### src/rtl/mmio_responder_pkg.sv
// Shared types and constants for the MMIO responder slice.
package mmio_responder_pkg;

  typedef enum logic [1:0] {MMIO_IDLE, MMIO_WAIT, MMIO_RESP} mmio_state_t;

  // Register offsets inside the 256-byte window (8-byte aligned)
  localparam logic [7:0] MMIO_TCOUNT  = 8'h00;
  localparam logic [7:0] MMIO_TCMP    = 8'h08;
  localparam logic [7:0] MMIO_TCTRL   = 8'h10;
  localparam logic [7:0] MMIO_UTX     = 8'h18;
  localparam logic [7:0] MMIO_USTAT   = 8'h20;
  localparam logic [7:0] MMIO_SCRATCH = 8'h28;

  // Access size encoding, shared with data_mem
  localparam logic [2:0] MEM_NONE  = 3'd0;
  localparam logic [2:0] MEM_BYTE  = 3'd1;
  localparam logic [2:0] MEM_HALF  = 3'd2;
  localparam logic [2:0] MEM_WORD  = 3'd3;
  localparam logic [2:0] MEM_DWORD = 3'd4;

  // Byte-enable pattern for an access of the given size starting at lane 0
  function automatic logic [7:0] size_byte_mask(input logic [2:0] size);
    case (size)
      MEM_BYTE:  return 8'h01;
      MEM_HALF:  return 8'h03;
      MEM_WORD:  return 8'h0F;
      MEM_DWORD: return 8'hFF;
      default:   return 8'h00;
    endcase
  endfunction

endpackage

### src/rtl/mmio_responder_if.sv
// Data-side MMIO bus between the core (master) and the responder (slave).
interface mmio_responder_if;
  logic [63:0] addr;
  logic [63:0] wdata;
  logic [2:0]  mem_load_type;
  logic [2:0]  mem_store_type;
  logic        d_valid;
  logic        d_ready;
  logic [63:0] d_rdata;

  modport master (
    output addr, wdata, mem_load_type, mem_store_type,
    input  d_valid, d_ready, d_rdata
  );

  modport slave (
    input  addr, wdata, mem_load_type, mem_store_type,
    output d_valid, d_ready, d_rdata
  );
endinterface

### src/rtl/mmio_responder_tx_fifo.sv
// Small power-of-two FIFO feeding the UART transmitter.
module tx_fifo #(
  parameter int unsigned WIDTH = 8,
  parameter int unsigned DEPTH = 4
) (
  input  logic                     clock,
  input  logic                     reset,
  input  logic                     push,
  input  logic                     pop,
  input  logic [WIDTH-1:0]         din,
  output logic [WIDTH-1:0]         dout,
  output logic                     full,
  output logic                     empty,
  output logic [$clog2(DEPTH):0]   count
);
  localparam int unsigned AW = $clog2(DEPTH);

  logic [WIDTH-1:0] mem [DEPTH];
  logic [AW-1:0]    wr_ptr;
  logic [AW-1:0]    rd_ptr;
  logic             do_push;
  logic             do_pop;

  assign empty   = (count == '0);
  assign full    = (count == (AW+1)'(DEPTH));
  assign dout    = mem[rd_ptr];
  assign do_pop  = pop && !empty;
  // A push into a full FIFO still lands when the head leaves in the same cycle
  assign do_push = push && (!full || do_pop);

  // Storage, pointers and occupancy
  always_ff @(posedge clock) begin
    if (reset) begin
      wr_ptr <= '0;
      rd_ptr <= '0;
      count  <= '0;
      for (int unsigned i = 0; i < DEPTH; i++) mem[i] <= '0;
    end else begin
      if (do_push) begin
        mem[wr_ptr] <= din;
        wr_ptr      <= wr_ptr + AW'(1);
      end
      if (do_pop) rd_ptr <= rd_ptr + AW'(1);
      case ({do_push, do_pop})
        2'b10:   count <= count + (AW+1)'(1);
        2'b01:   count <= count - (AW+1)'(1);
        default: count <= count;
      endcase
    end
  end
endmodule

### src/rtl/mmio_responder.sv
// MMIO target: timer, scratch register and UART TX FIFO behind a fixed-latency handshake.
module mmio_responder
  import mmio_responder_pkg::*;
#(
  parameter logic [63:0] BASE_ADDR   = 64'h0000_0000_0000_A000,
  parameter int unsigned WAIT_STATES = 1,
  parameter int unsigned FIFO_DEPTH  = 4
) (
  input  logic              clock,
  input  logic              reset,
  mmio_responder_if.slave   bus,
  output logic [7:0]        interrupt_sources,
  output logic [7:0]        uart_tx_data,
  output logic              uart_tx_valid,
  input  logic              uart_tx_ready
);
  localparam int unsigned CW = $clog2(FIFO_DEPTH) + 1;

  // 64-bit bit mask for the bytes touched; lanes wrap inside the register
  function automatic logic [63:0] lane_mask(input logic [2:0] size, input logic [2:0] lane);
    logic [15:0] sh;
    logic [7:0]  bm;
    logic [63:0] m;
    sh = {8'h00, size_byte_mask(size)} << lane;
    bm = sh[7:0] | sh[15:8];
    for (int unsigned i = 0; i < 8; i++) m[8*i +: 8] = {8{bm[i]}};
    return m;
  endfunction

  // Rotate low-aligned store data up to its byte lane
  function automatic logic [63:0] lane_place(input logic [63:0] data, input logic [2:0] lane);
    logic [127:0] dd;
    dd = {data, data} << {lane, 3'b000};
    return dd[127:64];
  endfunction

  // Shift the register down to the lane, keep only the access size
  function automatic logic [63:0] lane_extract(input logic [63:0] word, input logic [2:0] lane,
                                               input logic [2:0] size);
    return (word >> {lane, 3'b000}) & lane_mask(size, 3'd0);
  endfunction

  mmio_state_t state;
  logic [3:0]  cnt;
  logic [7:0]  req_off;
  logic [63:0] req_wdata;
  logic [2:0]  req_load;
  logic [2:0]  req_store;
  logic        d_ready_q;

  logic [63:0] tcount, tcmp, scratch;
  logic        en, pend, tie, uie, ovf;

  logic          in_window;
  logic          commit, wr;
  logic [7:0]    reg_off;
  logic [63:0]   wmask, wbits, rd_word;
  logic          push, pop, full, empty;
  logic [CW-1:0] fifo_count;
  logic [2:0]    count3;

  assign in_window   = (bus.addr >= BASE_ADDR) && (bus.addr <= BASE_ADDR + 64'hFF);
  assign bus.d_valid = in_window && (bus.mem_load_type != MEM_NONE || bus.mem_store_type != MEM_NONE);
  assign bus.d_ready = d_ready_q;

  assign commit  = (state == MMIO_RESP);
  assign wr      = commit && (req_store != MEM_NONE);
  assign reg_off = {req_off[7:3], 3'b000};
  assign wmask   = lane_mask(req_store, req_off[2:0]);
  assign wbits   = lane_place(req_wdata, req_off[2:0]) & wmask;

  // Request handshake: latch on d_valid, count wait states, pulse d_ready once
  always_ff @(posedge clock) begin
    if (reset) begin
      state     <= MMIO_IDLE;
      cnt       <= '0;
      req_off   <= '0;
      req_wdata <= '0;
      req_load  <= MEM_NONE;
      req_store <= MEM_NONE;
      d_ready_q <= 1'b0;
    end else begin
      d_ready_q <= 1'b0;
      case (state)
        MMIO_IDLE: if (bus.d_valid) begin
          req_off   <= bus.addr[7:0];
          req_wdata <= bus.wdata;
          req_load  <= bus.mem_load_type;
          req_store <= bus.mem_store_type;
          cnt       <= 4'(WAIT_STATES);
          if (WAIT_STATES == 0) begin
            state     <= MMIO_RESP;
            d_ready_q <= 1'b1;
          end else begin
            state <= MMIO_WAIT;
          end
        end
        MMIO_WAIT: begin
          cnt <= cnt - 4'd1;
          if (cnt == 4'd1) begin
            state     <= MMIO_RESP;
            d_ready_q <= 1'b1;
          end
        end
        MMIO_RESP: state <= MMIO_IDLE;
        default:   state <= MMIO_IDLE;
      endcase
    end
  end

  assign push = wr && (reg_off == MMIO_UTX);
  assign pop  = uart_tx_valid && uart_tx_ready;

  // Timer, control bits, scratch and sticky overflow; stores commit in the RESP cycle
  always_ff @(posedge clock) begin
    if (reset) begin
      tcount  <= '0;
      tcmp    <= '0;
      scratch <= '0;
      en      <= 1'b0;
      pend    <= 1'b0;
      tie     <= 1'b0;
      uie     <= 1'b0;
      ovf     <= 1'b0;
    end else begin
      if (en) tcount <= tcount + 64'd1;
      if (wr && reg_off == MMIO_TCMP)    tcmp    <= (tcmp & ~wmask) | wbits;
      if (wr && reg_off == MMIO_SCRATCH) scratch <= (scratch & ~wmask) | wbits;
      if (wr && reg_off == MMIO_TCTRL) begin
        if (wmask[0]) en  <= wbits[0];
        if (wmask[2]) tie <= wbits[2];
        if (wmask[3]) uie <= wbits[3];
      end
      // A compare match outranks a simultaneous W1C
      if (en && tcount == tcmp)                          pend <= 1'b1;
      else if (wr && reg_off == MMIO_TCTRL && wbits[1])  pend <= 1'b0;
      if (push && full && !pop)                          ovf  <= 1'b1;
      else if (wr && reg_off == MMIO_USTAT && wbits[5])  ovf  <= 1'b0;
    end
  end

  assign count3 = 3'(fifo_count);

  // Read-side register view
  always_comb begin
    rd_word = '0;
    case (reg_off)
      MMIO_TCOUNT:  rd_word = tcount;
      MMIO_TCMP:    rd_word = tcmp;
      MMIO_TCTRL:   rd_word = {60'd0, uie, tie, pend, en};
      MMIO_USTAT:   rd_word = {58'd0, ovf, count3, empty, full};
      MMIO_SCRATCH: rd_word = scratch;
      default:      rd_word = '0;
    endcase
  end

  assign bus.d_rdata = (d_ready_q && req_load != MEM_NONE)
                       ? lane_extract(rd_word, req_off[2:0], req_load) : '0;

  assign uart_tx_valid     = !empty;
  assign interrupt_sources = {6'd0, empty & uie, pend & tie};

  tx_fifo #(.WIDTH(8), .DEPTH(FIFO_DEPTH)) u_tx_fifo (
    .clock (clock),
    .reset (reset),
    .push  (push),
    .pop   (pop),
    .din   (req_wdata[7:0]),
    .dout  (uart_tx_data),
    .full  (full),
    .empty (empty),
    .count (fifo_count)
  );
endmodule

### src/flat_wrapper.sv
// flat-port wrapper written by rule: the top's interface ports become plain ports
module mmio_responder_flat import mmio_responder_pkg::*;
#(
  parameter logic [63:0] BASE_ADDR   = 64'h0000_0000_0000_A000,
  parameter int unsigned WAIT_STATES = 1,
  parameter int unsigned FIFO_DEPTH  = 4
)
  (clock, reset, interrupt_sources, uart_tx_data, uart_tx_valid, uart_tx_ready, bus_addr, bus_wdata, bus_mem_load_type, bus_mem_store_type, bus_d_valid, bus_d_ready, bus_d_rdata);
  mmio_responder_if bus_i ();
  input  logic clock;
  input  logic reset;
  output logic [7:0] interrupt_sources;
  output logic [7:0] uart_tx_data;
  output logic uart_tx_valid;
  input  logic uart_tx_ready;
  input wire logic [$bits(bus_i.addr)-1:0] bus_addr;
  input wire logic [$bits(bus_i.wdata)-1:0] bus_wdata;
  input wire logic [$bits(bus_i.mem_load_type)-1:0] bus_mem_load_type;
  input wire logic [$bits(bus_i.mem_store_type)-1:0] bus_mem_store_type;
  output wire logic [$bits(bus_i.d_valid)-1:0] bus_d_valid;
  output wire logic [$bits(bus_i.d_ready)-1:0] bus_d_ready;
  output wire logic [$bits(bus_i.d_rdata)-1:0] bus_d_rdata;
  assign bus_i.addr = bus_addr;
  assign bus_i.wdata = bus_wdata;
  assign bus_i.mem_load_type = bus_mem_load_type;
  assign bus_i.mem_store_type = bus_mem_store_type;
  assign bus_d_valid = bus_i.d_valid;
  assign bus_d_ready = bus_i.d_ready;
  assign bus_d_rdata = bus_i.d_rdata;
  mmio_responder #(.BASE_ADDR(BASE_ADDR), .WAIT_STATES(WAIT_STATES), .FIFO_DEPTH(FIFO_DEPTH)) u_core (.clock(clock), .reset(reset), .bus(bus_i), .interrupt_sources(interrupt_sources), .uart_tx_data(uart_tx_data), .uart_tx_valid(uart_tx_valid), .uart_tx_ready(uart_tx_ready));
endmodule
### config.mk
export PLATFORM = ihp-sg13g2
export DESIGN_NAME = mmio_responder_flat
export DESIGN_NICKNAME = d
export VERILOG_FILES = /design/src/rtl/mmio_responder_pkg.sv /design/src/rtl/mmio_responder_if.sv /design/src/rtl/mmio_responder_tx_fifo.sv /design/src/rtl/mmio_responder.sv /design/src/flat_wrapper.sv
export SDC_FILE = /design/constraint.sdc
export NUM_CORES = 1
export LEC_CHECK = 0
export ABC_AREA = 1
export BUFFER_PORTS_ARGS = -buffer_cell sg13g2_buf_2
export CAP_MARGIN = 5
export CORE_MARGIN = 22
export CORE_UTILIZATION = 45
export DETAILED_ROUTE_END_ITERATION = 10
export GPL_TIMING_DRIVEN = 1
export SYNTH_ARGS = -nofsm -noshare
export SYNTH_HDL_FRONTEND = slang
export SYNTH_SLANG_ARGS = --single-unit
### constraint.sdc
create_clock -name clock -period 2.4 [get_ports clock]
set_input_delay 0.12 -clock clock [delete_from_list [all_inputs] [get_ports clock]]
set_output_delay 0.12 -clock clock [all_outputs]
set_load 0.02 [all_outputs]
Word-level counts from Yosys, hierarchy flattened
Memories as Yosys holds them, arrays and structs flattened. A register that Yosys moved wholly into a read port is not among the register bits. Cells that the tools add are included. Widths: inputs -> output; s select.

Bits in registers: 289. Bits in writable memories: 32. Input bits: 137. Output and inout port bits: 83. Logic and storage cells: 127. Memories kept: 1.

Add/sub/neg operators: 6. Order comparisons: 2. Eq/ne operators: 22. Shift-type cells: 3. Mux-type cells: 25. Bitwise gates (word level): 11. Reduce and logical (&&, ||, !) cells: 39.

Memories: u_core.u_tx_fifo.mem (words 4, bits a word 8, rd ports 1, clocked after memory_dff 1, wr ports 4, RTL line mmio_responder_tx_fifo.sv:18) `logic [WIDTH-1:0] mem [DEPTH];`.

Operators by type and width (number): $pmux 64 s5 (1); $and 64x64->64 (4); $or 64x64->64 (2); $shl 128x6->128 (1); $add 64x1->64 const B (1); $eq 64x64->1 (1); $ge 64x16->1 const B (1); $le 64x16->1 const B (1); $mux 64 (1); $not 64->64 (1); $pmux 8 s4 (2); $shr 64x6->64 (1); $logic_and 1x1->1 (17); $shl 8x3->16 (1); $eq 3x2->1 const B (4); $reduce_bool 3->1 (4); $mux 1 (11); $eq 5x2->1 const B (2); $eq 5x3->1 const B (2); $mux 2 (5); $eq 3x3->1 const B (3); $logic_not 8->1 (1); $mux 8 (1); $or 8x8->8 (1); 25 further kinds (39).

Logic depth before layout (Yosys ltp)
Gate-level depths: netlist of the first run.

Word-level depth: 11. Depth in mapped cells: 17. Depth with buffers taken out: 15.

Hierarchy
Synthesis of the first run repeated with hierarchy kept, for this count alone.

Cell total of the unflattened synthesis: 2895. Area, all modules: 37485.0 um^2.

By module, submodules not included: mmio_responder (instances 1, cells an instance 2648, area each 33807.5 um^2, seq. area each 13814.8 um^2); tx_fifo (instances 1, cells an instance 247, area each 3677.5 um^2, seq. area each 2008.5 um^2).

Worst setup path before layout of the first run
OpenSTA, ideal clock, no wires.

Path kind: register -> register. Start point: register u_core.tcount[1]. End point: register u_core.tcount[59]. Library setup time: 0.119 ns. Arrival time: 1.583 ns. Path slack: 0.698 ns. Cell stages (with the launch flop): 16. Buffers on the path: 4. Period minus slack after synthesis: 1.702 ns. Path through: dfrbpq_1 > buf_8 > nand3_1 > buf_2 > nor2_2 > nand3_1 > nor3_2 > nand4_1 > buf_4 > nor3_2 > nand4_1 > buf_4 > nor3_2 > nand2_2 > nand2b_2 > nor2b_2.

Word-level cells in the longest chain between the ends: 1.

RTL lines: start: declaration (RTL line mmio_responder.sv:51) `logic [63:0] tcount, tcmp, scratch;`; start signal: assignment (RTL line mmio_responder.sv:126) `if (en) tcount <= tcount + 64'd1;`; $add 64x1->64 (RTL line mmio_responder.sv:126).

No other way between the ends. A chain may end at the register's enable or synchronous reset.

Worst setup path in the final report of the first run
Start point: register u_core.req_off[4]. End point: output bus_d_rdata[0].

Word-level cells in the longest chain between the ends: 5. Elaborated cells between the ends (all ways): 9. Classes of those cells: eq/ne (4); shift (1); mux (2); bitwise (1); reduce/logical (1).

RTL lines: start: declaration (RTL line mmio_responder.sv:45) `logic [7:0] req_off;`; start signal: assignment (RTL line mmio_responder.sv:86) `req_off <= bus.addr[7:0];`; $eq 5x3->1, or another cell as far along (RTL line mmio_responder.sv:147) `case (reg_off)`; $pmux 64 s5 * (RTL line mmio_responder.sv:147); $shr 64x6->64 * (RTL line mmio_responder.sv:40) `return (word >> {lane, 3'b000}) & lane_mask(size, 3'd0);`; $and 64x64->64 * (RTL line mmio_responder.sv:40); $mux 64 * (RTL line mmio_responder.sv:158) `? lane_extract(rd_word, req_off[2:0], req_load) : '0;`; end: declaration (RTL line flat_wrapper.sv:22) `output wire logic [$bits(bus_i.d_rdata)-1:0] bus_d_rdata;`.

Mark *: on every way between the ends. The rest lies on a longest branch, timed or not.

==> flow_metrics.env, run 1 <==
export IMPL_grt_start_max_net_pins=9
export IMPL_path_buf_inv=5
export IMPL_crit_cells=11
export IMPL_synth_ff_type="dfrbpq_1"
export IMPL_worst_clock_skew_ns=0.00670
export IMPL_fin_tns_setup_ns=0
export IMPL_clk_pin_slew_ns=0.02
export IMPL_min_from="bus_wdata[39]"
export IMPL_reg2reg_from="u_core.req_store[2]"
export IMPL_io_buffer_count=213
export IMPL_clkSinkCount=323
export IMPL_yosysUniqueCellTypes=36
export IMPL_num_vias=22300
export IMPL_die_w_um=333
export IMPL_clockPowerShare_pct=40.7
export IMPL_cp_endpoint="bus_d_rdata[0]"
export IMPL_grt_usage_pct=12.8
export IMPL_rsz0062_at_grt="yes"
export IMPL_cts_buffers_inserted=50
export IMPL_cp_arrival_ns=2.19
export IMPL_ir_worst_vdd_v=0.0302
export IMPL_drt_initial_drc_count=1926
export IMPL_hpwl_um=95400
export IMPL_diodes=0
export IMPL_p_leak_nw=2570
export IMPL_vias_per_cell=6.32
export IMPL_setup_viol=0
export IMPL_dr_pass1_iters=5
export IMPL_root_buffer="buf_16"
export IMPL_fanout_violations=0
export IMPL_htreeDepth=3
export IMPL_final_min_clock_period_ns=2.31
export IMPL_cp_required_ns=2.28
export IMPL_crit_family="buffers and inverters"
export IMPL_worst_pin_slew_ns=0.695
export IMPL_p_sw_mw=1.96
export IMPL_slew_headroom_pct=72.3
export IMPL_fp_coreArea_um2=82900
export IMPL_final_common_cell="o21ai_1"
export IMPL_switching_share_pct=15.2
export IMPL_criticalPathCategory="flip-flop to output port"
export IMPL_rr_worst_depth=12
export IMPL_final_hold_violation_count=0
export IMPL_globalRouteOverflowTotal=0
export IMPL_sequentialPowerShare_pct=56.8
export IMPL_crit_path_end_kind="output port"
export IMPL_syn_area_um2=37500
export IMPL_die_h_um=333
export IMPL_max_freq_ghz=0.434
export IMPL_yosysWarnings=1
export IMPL_dieArea_um2=111000
export IMPL_area_growth_pct=19.3
export IMPL_crit_path_start_kind="flip-flop"
export IMPL_final_nets=3654
export IMPL_reg2reg_slack_ns=0.27
export IMPL_slew_viol_final=0
export IMPL_wire_per_inst_um=31.7
export IMPL_syn_inst=2889
export IMPL_avgSynthCellArea_um2=13.0
export IMPL_synth_seq_cells=323
export IMPL_worstSetupStartpoint="u_core.req_off[4]"
export IMPL_start_util_pct=45.2
export IMPL_power_internal_mw=10.9
export IMPL_tap_cells=0
export IMPL_rows=76
export IMPL_crit_chain="inv_1 -> nand2_1 -> nand2b_1 -> inv_1 -> buf_2 -> buf_1 -> a221oi_1 -> mux2_2 -> mux2_1 -> a221oi_1 -> buf_2"
export IMPL_most_common_layout_cells="o21ai_1, inv_1, nand2_1"
export IMPL_period_share_pct=96.1
export IMPL_slowest_stage="a221oi_1"
export IMPL_hold_path_class="input pin to flip-flop"
export IMPL_grt_pass1_wl_um=161000
export IMPL_layout_drive_gt1_share_pct=9.68
export IMPL_crit_path_max_incr_delay_ns=0.31
export IMPL_drt_wl_total_um=112000
export IMPL_antenna_found_initial=0
export IMPL_yosysSeqAreaShare_pct=42.2
export IMPL_finish_utilization_pct=53.9
export IMPL_detail_route_antenna_nets=0
export IMPL_ios=220
export IMPL_path_max_fanout=7
export IMPL_worstSkewPairLatency_ns=0.28
export IMPL_r2r_end="u_core.u_tx_fifo.mem[3][0]"
export IMPL_clockBufferDepth=3
export IMPL_place_gp_congestion=0.691
export IMPL_grt_pass1_vias=21500
export IMPL_p_per_area_nw_per_um2=288
export IMPL_cts_tree="built"
export IMPL_nFillCells=4919
export IMPL_pwr_share_comb_pct=2.6
export IMPL_status="finished clean"
export IMPL_cap_violations=0
export IMPL_post_route_drc_count=0
## kinds of logic after synthesis
kind of cell | after synthesis | synth area share, %
AO/OA/AOI/OAI | 950 | 24.3
other | 2 | 0.0387
multiplexers | 28 | 1.36
buffers and inverters | 653 | 11.2
XOR/XNOR | 23 | 0.891
flip-flops | 323 | 42.2
AND/OR/NAND/NOR | 910 | 19.9
## through the flow
step | setup slack, ns | hold slack, ns | instance area, um^2 | power (mW) | cells
2_1_floorplan | 0.698 | 0.261 | 39800 | 7.54 | 3216
3_3_place_gp | 0.0481 | 0.281 | 41900 | 7.68 | 3459
3_5_place_dp | 0.0798 | 0.281 | 41900 | 7.68 | 3459
4_1_cts | 0.0136 | 0.000309 | 44600 | 12.9 | 3522
5_1_grt | -0.0190 | 0.00550 | 44700 | 13.1 | 3523
6_report | 0.0946 | 0.0472 | 44700 | 12.9 | 3523
## cells in the mapped netlist (3+ instances only)
library cell | count | area share [%]
nor3_1 | 65 | 1.6
nand3b_1 | 3 | 0.10
buf_4 | 7 | 0.27
nand3_1 | 66 | 1.6
nand4_1 | 26 | 0.76
a21oi_1 | 337 | 8.2
nand2b_1 | 59 | 1.4
nor2b_1 | 12 | 0.29
a22oi_1 | 50 | 1.4
nand2_2 | 7 | 0.20
nor2_1 | 223 | 4.3
and3_1 | 7 | 0.24
nand2_1 | 360 | 7.0
dfrbpq_1 | 323 | 42
o21ai_1 | 486 | 12
inv_1 | 393 | 5.7
or4_1 | 5 | 0.19
xnor2_1 | 7 | 0.27
a21o_1 | 8 | 0.27
a221oi_1 | 69 | 2.7
xor2_1 | 16 | 0.62
nor2_2 | 8 | 0.23
buf_8 | 6 | 0.38
buf_1 | 228 | 4.4
and2_1 | 22 | 0.53
buf_2 | 18 | 0.44
nor3_2 | 8 | 0.35
nor4_1 | 35 | 1.0
mux2_1 | 28 | 1.4
## area by class of cell
class,instances,area [um^2],area share [%]
clock buffers,58,2630,5.89
inverters,394,2150,4.81
multi-input cells,1911,17500,39.1
flip-flops and latches,323,15800,35.4
tie cells,329,2390,5.34
repair buffers,508,4220,9.43
## routing by layer
metal	wire length (um)	track usage [%]
Metal5	1380	0.328
Metal2	49800	29.5
Metal4	10000	1.40
Metal3	50600	21.1
## tightest hold or removal path, cell delays in order
cell	delay (ns)
buf_2	0.06
o21ai_1	0.08
a21oi_1	0.03
## state kept, by name, summed over array words and instances, names as in the netlist, named ones only
signal / count
u_core.tcmp: 64
u_core.pend: 1
u_core.u_tx_fifo.mem: 32
u_core.req_wdata: 64
u_core.req_off: 8
u_core.bus.d_ready: 1
u_core.ovf: 1
u_core.tie: 1
u_core.state: 2
u_core.u_tx_fifo.rd_ptr: 2
u_core.u_tx_fifo.wr_ptr: 2
u_core.uie: 1
u_core.tcount: 64
u_core.scratch: 64
u_core.en: 1
u_core.req_store: 3
u_core.cnt: 4
u_core.u_tx_fifo.count: 3
u_core.req_load: 3
## worst min path at each step
stage	end	slack, ns	depth (start not counted)
after floorplan	u_core.req_load[0]	0.26	2
after global placement	u_core.u_tx_fifo.mem[1][1]	0.28	2
after detailed placement	u_core.u_tx_fifo.mem[0][4]	0.28	2
after CTS	u_core.req_wdata[31]	0.0003	3
after global routing	u_core.req_wdata[31]	0.006	3
final	u_core.req_wdata[39]	0.05	3
## timing repair
item                                    4_1_cts  5_1_grt
gates resized for setup                       1       29
gates cloned                                  0        0
endpoints found under the setup margin        2       41
setup buffers                                 0        1
hold buffers                                  5        0
endpoints found under the hold margin         5        0
pin swaps                                     0        5
## power by group through the flow
stage	sequential (mW)	combinational, mW	clock, mW
final	7.31	0.332	5.24
after global routing	7.31	0.372	5.44
after CTS	7.31	0.320	5.25
after detailed placement	7.37	0.314	0
after global placement	7.37	0.307	0
after floorplan	7.37	0.178	0
(Power assumes the default switching activity.)
==> inputs of run 2 (changes only) <==
Settings changed: SETUP_SLACK_MARGIN set to 0.15.
==> flow_metrics.env, run 2 (same netlist as run 1, synthesis figures left out) <==
export IMPL_place_gp_congestion=0.691
export IMPL_r2r_end="u_core.tcount[28]"
export IMPL_cts_buffers_inserted=50
export IMPL_max_freq_ghz=0.453
export IMPL_path_max_fanout=7
export IMPL_tap_cells=0
export IMPL_htreeDepth=3
export IMPL_io_buffer_count=213
export IMPL_wl_metal2_um=50200
export IMPL_fin_tns_setup_ns=0
export IMPL_dieArea_um2=111000
export IMPL_final_hold_violation_count=0
export IMPL_hold_path_class="input pin to flip-flop"
export IMPL_area_growth_pct=20.5
export IMPL_final_common_cell="o21ai_1"
export IMPL_setup_viol=0
export IMPL_min_from="bus_wdata[39]"
export IMPL_grt_pass1_vias=21500
export IMPL_cp_arrival_ns=2.09
export IMPL_clockBufferDepth=3
export IMPL_layout_drive_gt1_share_pct=10.5
export IMPL_diodes=0
export IMPL_criticalPathCategory="flip-flop to output port"
export IMPL_post_route_drc_count=0
export IMPL_worst_pin_slew_ns=0.652
export IMPL_slew_viol_final=0
export IMPL_place_area_um2=41900
export IMPL_num_vias=22500
export IMPL_top_layer_used="Metal5"
export IMPL_wire_per_inst_um=31.7
export IMPL_grt_start_max_net_pins=9
export IMPL_whs_endpoint="u_core.req_wdata[39]"
export IMPL_die_h_um=333
export IMPL_drt_initial_drc_count=1879
export IMPL_reg2reg_from="u_core.tcount[1]"
export IMPL_rsz0062_at_grt="yes"
export IMPL_holdPathStages=3
export IMPL_dr_pass1_iters=5
export IMPL_grt_usage_pct=12.8
export IMPL_die_w_um=333
export IMPL_slew_headroom_pct=74.0
export IMPL_fanout_violations=0
export IMPL_worstSkewPairLatency_ns=0.28
export IMPL_drt_wl_total_um=112000
export IMPL_start_util_pct=45.2
export IMPL_hpwl_um=95400
export IMPL_period_share_pct=91.9
export IMPL_grt_pass1_wl_um=161000
export IMPL_final_nets=3677
export IMPL_root_buffer="buf_16"
export IMPL_ios=220
export IMPL_ir_worst_vdd_v=0.0169
export IMPL_crit_path_end_kind="output port"
export IMPL_cts_tree="built"
export IMPL_final_min_clock_period_ns=2.21
export IMPL_most_common_layout_cells="o21ai_1, inv_1, nand2_1"
export IMPL_antenna_found_initial=0
export IMPL_rr_worst_depth=14
export IMPL_vias_per_cell=6.33
export IMPL_globalRouteOverflowTotal=0
export IMPL_clk_pin_slew_ns=0.03
export IMPL_fp_coreArea_um2=82900
export IMPL_metal3_length_um=50800
export IMPL_worst_clock_skew_ns=0.00689
export IMPL_p_leak_nw=2540
export IMPL_detail_route_antenna_nets=0
export IMPL_dr_wl_metal4_um=10000
export IMPL_finish_instance_area_um2=45200
export IMPL_status="finished clean"
export IMPL_p_per_area_nw_per_um2=285
export IMPL_reg2reg_slack_ns=0.36
export IMPL_cap_violations=0
export IMPL_cp_required_ns=2.28
export IMPL_crit_path_start_kind="flip-flop"
export IMPL_clkSinkCount=323
export IMPL_rows=76
-- run 2: what timing repair did --
action | in CTS | in global routing
setup endpoints to repair | 40 | 54
setup buffers | 2 | 22
pin swaps | 5 | 19
endpoints found under the hold margin | 5 | 0
resized for setup | 22 | 60
hold buffers | 5 | 0
-- run 2: layout make-up --
type / count / area [um^2]
repair buffers: 531 / 4620
tie cells: 329 / 2390
clock buffers: 58 / 2630
multi-input cells: 1911 / 17500
inverters: 394 / 2160
fillers: 4903 / 37700
flip-flops and latches: 323 / 15800
-- run 2: routing by layer --
metal | up-vias | track usage, %
Metal1 | 10900 | -
Metal2 | 10200 | 29.5
Metal3 | 1277 | 21.1
Metal4 | 122 | 1.41
Metal5 | - | 0.270
-- run 2: report_power, final --
group	internal (mW)	total, mW	switching (mW)
clock	3.51	5.23	1.72
sequential	7.31	7.31	0.00690
combinational	0.109	0.333	0.223
total	10.9	12.9	1.95
-- run 2: metrics by stage --
step	power, mW	hold slack (ns)	util [%]	instances	setup slack [ns]
CTS	12.9	0.000309	53.9	3524	0.136
floorplan	7.54	0.261	-	3216	0.698
global route	13.1	0.00550	54.5	3546	0.0899
finish	12.9	0.0474	54.5	3546	0.194
global placement	7.68	0.281	50.5	3459	0.0481
detailed placement	7.68	0.281	50.5	3459	0.0798
-- run 2: how the worst max path moves through the flow --
stage               slack (ns)                          to               from  depth (start not counted)
floorplan                 0.70           u_core.tcount[59]   u_core.tcount[1]                         15
global placement          0.05  u_core.u_tx_fifo.mem[0][5]    u_core.state[0]                         12
detailed placement        0.08  u_core.u_tx_fifo.mem[0][5]    u_core.state[0]                         12
CTS                       0.14             bus_d_rdata[11]  u_core.req_off[7]                         14
global route              0.09              bus_d_rdata[5]  u_core.req_off[4]                         13
finish                    0.19              bus_d_rdata[0]  u_core.req_off[6]                         12
-- run 2: critical path, stage by stage (launching register included) --
cell and delay [ns]:
dfrbpq_1 0.19, inv_2 0.04, nand3_1 0.09, buf_1 0.09, nor2_2 0.10, inv_2 0.08
buf_1 0.15, nor2_1 0.13, a221oi_1 0.11, mux2_1 0.17, mux2_2 0.16, a221oi_1 0.30
buf_2 0.19
==> inputs of run 3 (changes only) <==
Settings changed: PLACE_DENSITY set to 0.71.
==> flow_metrics.env, run 3 (same netlist as run 1, synthesis figures left out) <==
export IMPL_rsz0062_at_grt="yes"
export IMPL_cp_arrival_ns=2.08
export IMPL_fin_ws_ns=0.205
export IMPL_final_nets=3679
export IMPL_path_buf_inv=6
export IMPL_die_h_um=333
export IMPL_status="finished clean"
export IMPL_worst_clock_skew_ns=0.00848
export IMPL_fanout_violations=0
export IMPL_post_route_drc_count=0
export IMPL_p_per_area_nw_per_um2=286
export IMPL_tap_cells=0
export IMPL_hold_path_class="input pin to flip-flop"
export IMPL_rr_worst_depth=14
export IMPL_instances_no_fill=3548
export IMPL_ios=220
export IMPL_criticalPathCategory="flip-flop to output port"
export IMPL_final_min_clock_period_ns=2.20
export IMPL_root_buffer="buf_16"
export IMPL_place_area_um2=41900
export IMPL_slew_viol_final=0
export IMPL_vias_per_cell=6.21
export IMPL_cap_violations=0
export IMPL_crit_path_end_kind="output port"
export IMPL_setup_viol=0
export IMPL_whs_endpoint="u_core.req_wdata[41]"
export IMPL_finish_instance_area_um2=45100
export IMPL_worst_pin_slew_ns=0.599
export IMPL_power_total_mw=12.9
export IMPL_drt_initial_drc_count=1892
export IMPL_clkSinkCount=323
export IMPL_crit_path_start_kind="flip-flop"
export IMPL_grt_start_max_net_pins=9
export IMPL_clk_pin_slew_ns=0.02
export IMPL_antenna_found_initial=0
export IMPL_fp_coreArea_um2=82900
export IMPL_wire_per_inst_um=30.2
export IMPL_holdPathStages=3
export IMPL_period_share_pct=91.5
export IMPL_cts_tree="built"
export IMPL_ir_worst_vdd_v=0.00788
export IMPL_diodes=0
export IMPL_reg2reg_slack_ns=0.33
export IMPL_slew_headroom_pct=76.1
export IMPL_rows=76
export IMPL_dp_cells=3465
export IMPL_htreeDepth=3
export IMPL_hpwl_um=90400
export IMPL_path_max_fanout=8
export IMPL_io_buffer_count=213
export IMPL_start_util_pct=45.2
export IMPL_reg2reg_from="u_core.state[0]"
export IMPL_grt_pass1_wl_um=154000
export IMPL_place_ws_ns=0.175
export IMPL_detail_route_antenna_nets=0
export IMPL_finish_utilization_pct=54.5
export IMPL_place_gp_congestion=0.651
export IMPL_die_w_um=333
export IMPL_dieArea_um2=111000
export IMPL_crit_family="buffers and inverters"
export IMPL_cts_buffers_inserted=50
export IMPL_worst_hold_slack_ns=0.0511
export IMPL_cp_required_ns=2.28
export IMPL_crit_path_max_incr_delay_ns=0.27
export IMPL_p_leak_nw=2550
export IMPL_num_vias=22000
export IMPL_layout_drive_gt1_share_pct=10.4
export IMPL_max_freq_ghz=0.455
export IMPL_final_hold_violation_count=0
export IMPL_min_from="bus_wdata[41]"
export IMPL_grt_pass1_vias=20900
export IMPL_area_growth_pct=20.4
export IMPL_drt_wl_total_um=107000
export IMPL_clockBufferDepth=3
export IMPL_dr_pass1_iters=5
export IMPL_worstSkewPairLatency_ns=0.28
export IMPL_most_common_layout_cells="o21ai_1, inv_1, nand2_1"
export IMPL_final_common_cell="o21ai_1"
export IMPL_crit_chain="inv_2 -> nand3_1 -> buf_4 -> nor2_2 -> buf_8 -> buf_2 -> buf_4 -> a221oi_1 -> mux2_1 -> mux2_1 -> a221oi_1 -> buf_2"
export IMPL_grt_usage_pct=12.2
export IMPL_globalRouteOverflowTotal=0
export IMPL_slowest_stage="a221oi_1"
export IMPL_fin_tns_setup_ns=0
export IMPL_r2r_end="u_core.u_tx_fifo.mem[3][4]"
## run 3: changes by cell type in the layout (fill, tap and decap cells not counted), sizes merged
cell	delta
dlygate4sd3	+4
buf	-2
## run 3: report_power, final
part	internal (mW)	total, mW	switching, mW
clock	3.51	5.27	1.76
combinational	0.112	0.333	0.221
sequential	7.30	7.31	0.00601
## run 3: cell type report
| class | count | area (um^2) |
|---|---|---|
| Tie cell | 329 | 2390 |
| Multi-Input combinational cell | 1911 | 17500 |
| Inverter | 394 | 2160 |
| Fill cell | 4862 | 37700 |
| Clock buffer | 58 | 2630 |
| Timing Repair Buffer | 533 | 4610 |
| Sequential cell | 323 | 15800 |
## run 3: worst max-delay path by stage
| stage | startpoint | endpoint | slack, ns | depth (start not counted) |
|---|---|---|---|---|
| after floorplan | u_core.tcount[1] | u_core.tcount[59] | 0.70 | 15 |
| after global placement | u_core.state[0] | u_core.u_tx_fifo.mem[2][2] | 0.23 | 12 |
| after global routing | u_core.req_off[4] | bus_d_rdata[11] | 0.12 | 13 |
| final | u_core.req_off[7] | bus_d_rdata[1] | 0.20 | 12 |
| after CTS | u_core.req_off[5] | bus_d_rdata[11] | 0.15 | 13 |
| after detailed placement | u_core.state[0] | u_core.u_tx_fifo.mem[0][0] | 0.17 | 12 |
## run 3: routing by layer
layer,up-vias,global-route usage [%],wire length [um]
Metal4,99,1.19,9740
Metal1,10900,-,-
Metal2,9920,27.4,46200
Metal5,-,0.114,869
Metal3,1157,21.0,50500
## run 3: worst reg2reg max path: stages (launching register included)
cell and delay [ns]:
dfrbpq_1 0.18, inv_1 0.08, nand2_1 0.08, a21oi_2 0.18, inv_1 0.11, nor4_1 0.27, buf_1 0.20, inv_1 0.08
nor2_1 0.09, nand2_1 0.13, o21ai_1 0.12, buf_2 0.12, buf_1 0.16, nand3_1 0.10, o21ai_1 0.05
## run 3: timing repair
item / in CTS / in global routing
pin swaps: 13 / 21
resized for setup: 16 / 54
endpoints found under the setup margin: 22 / 66
endpoints found under the hold margin: 9 / 0
hold buffers: 9 / 0
setup buffers: 4 / 12
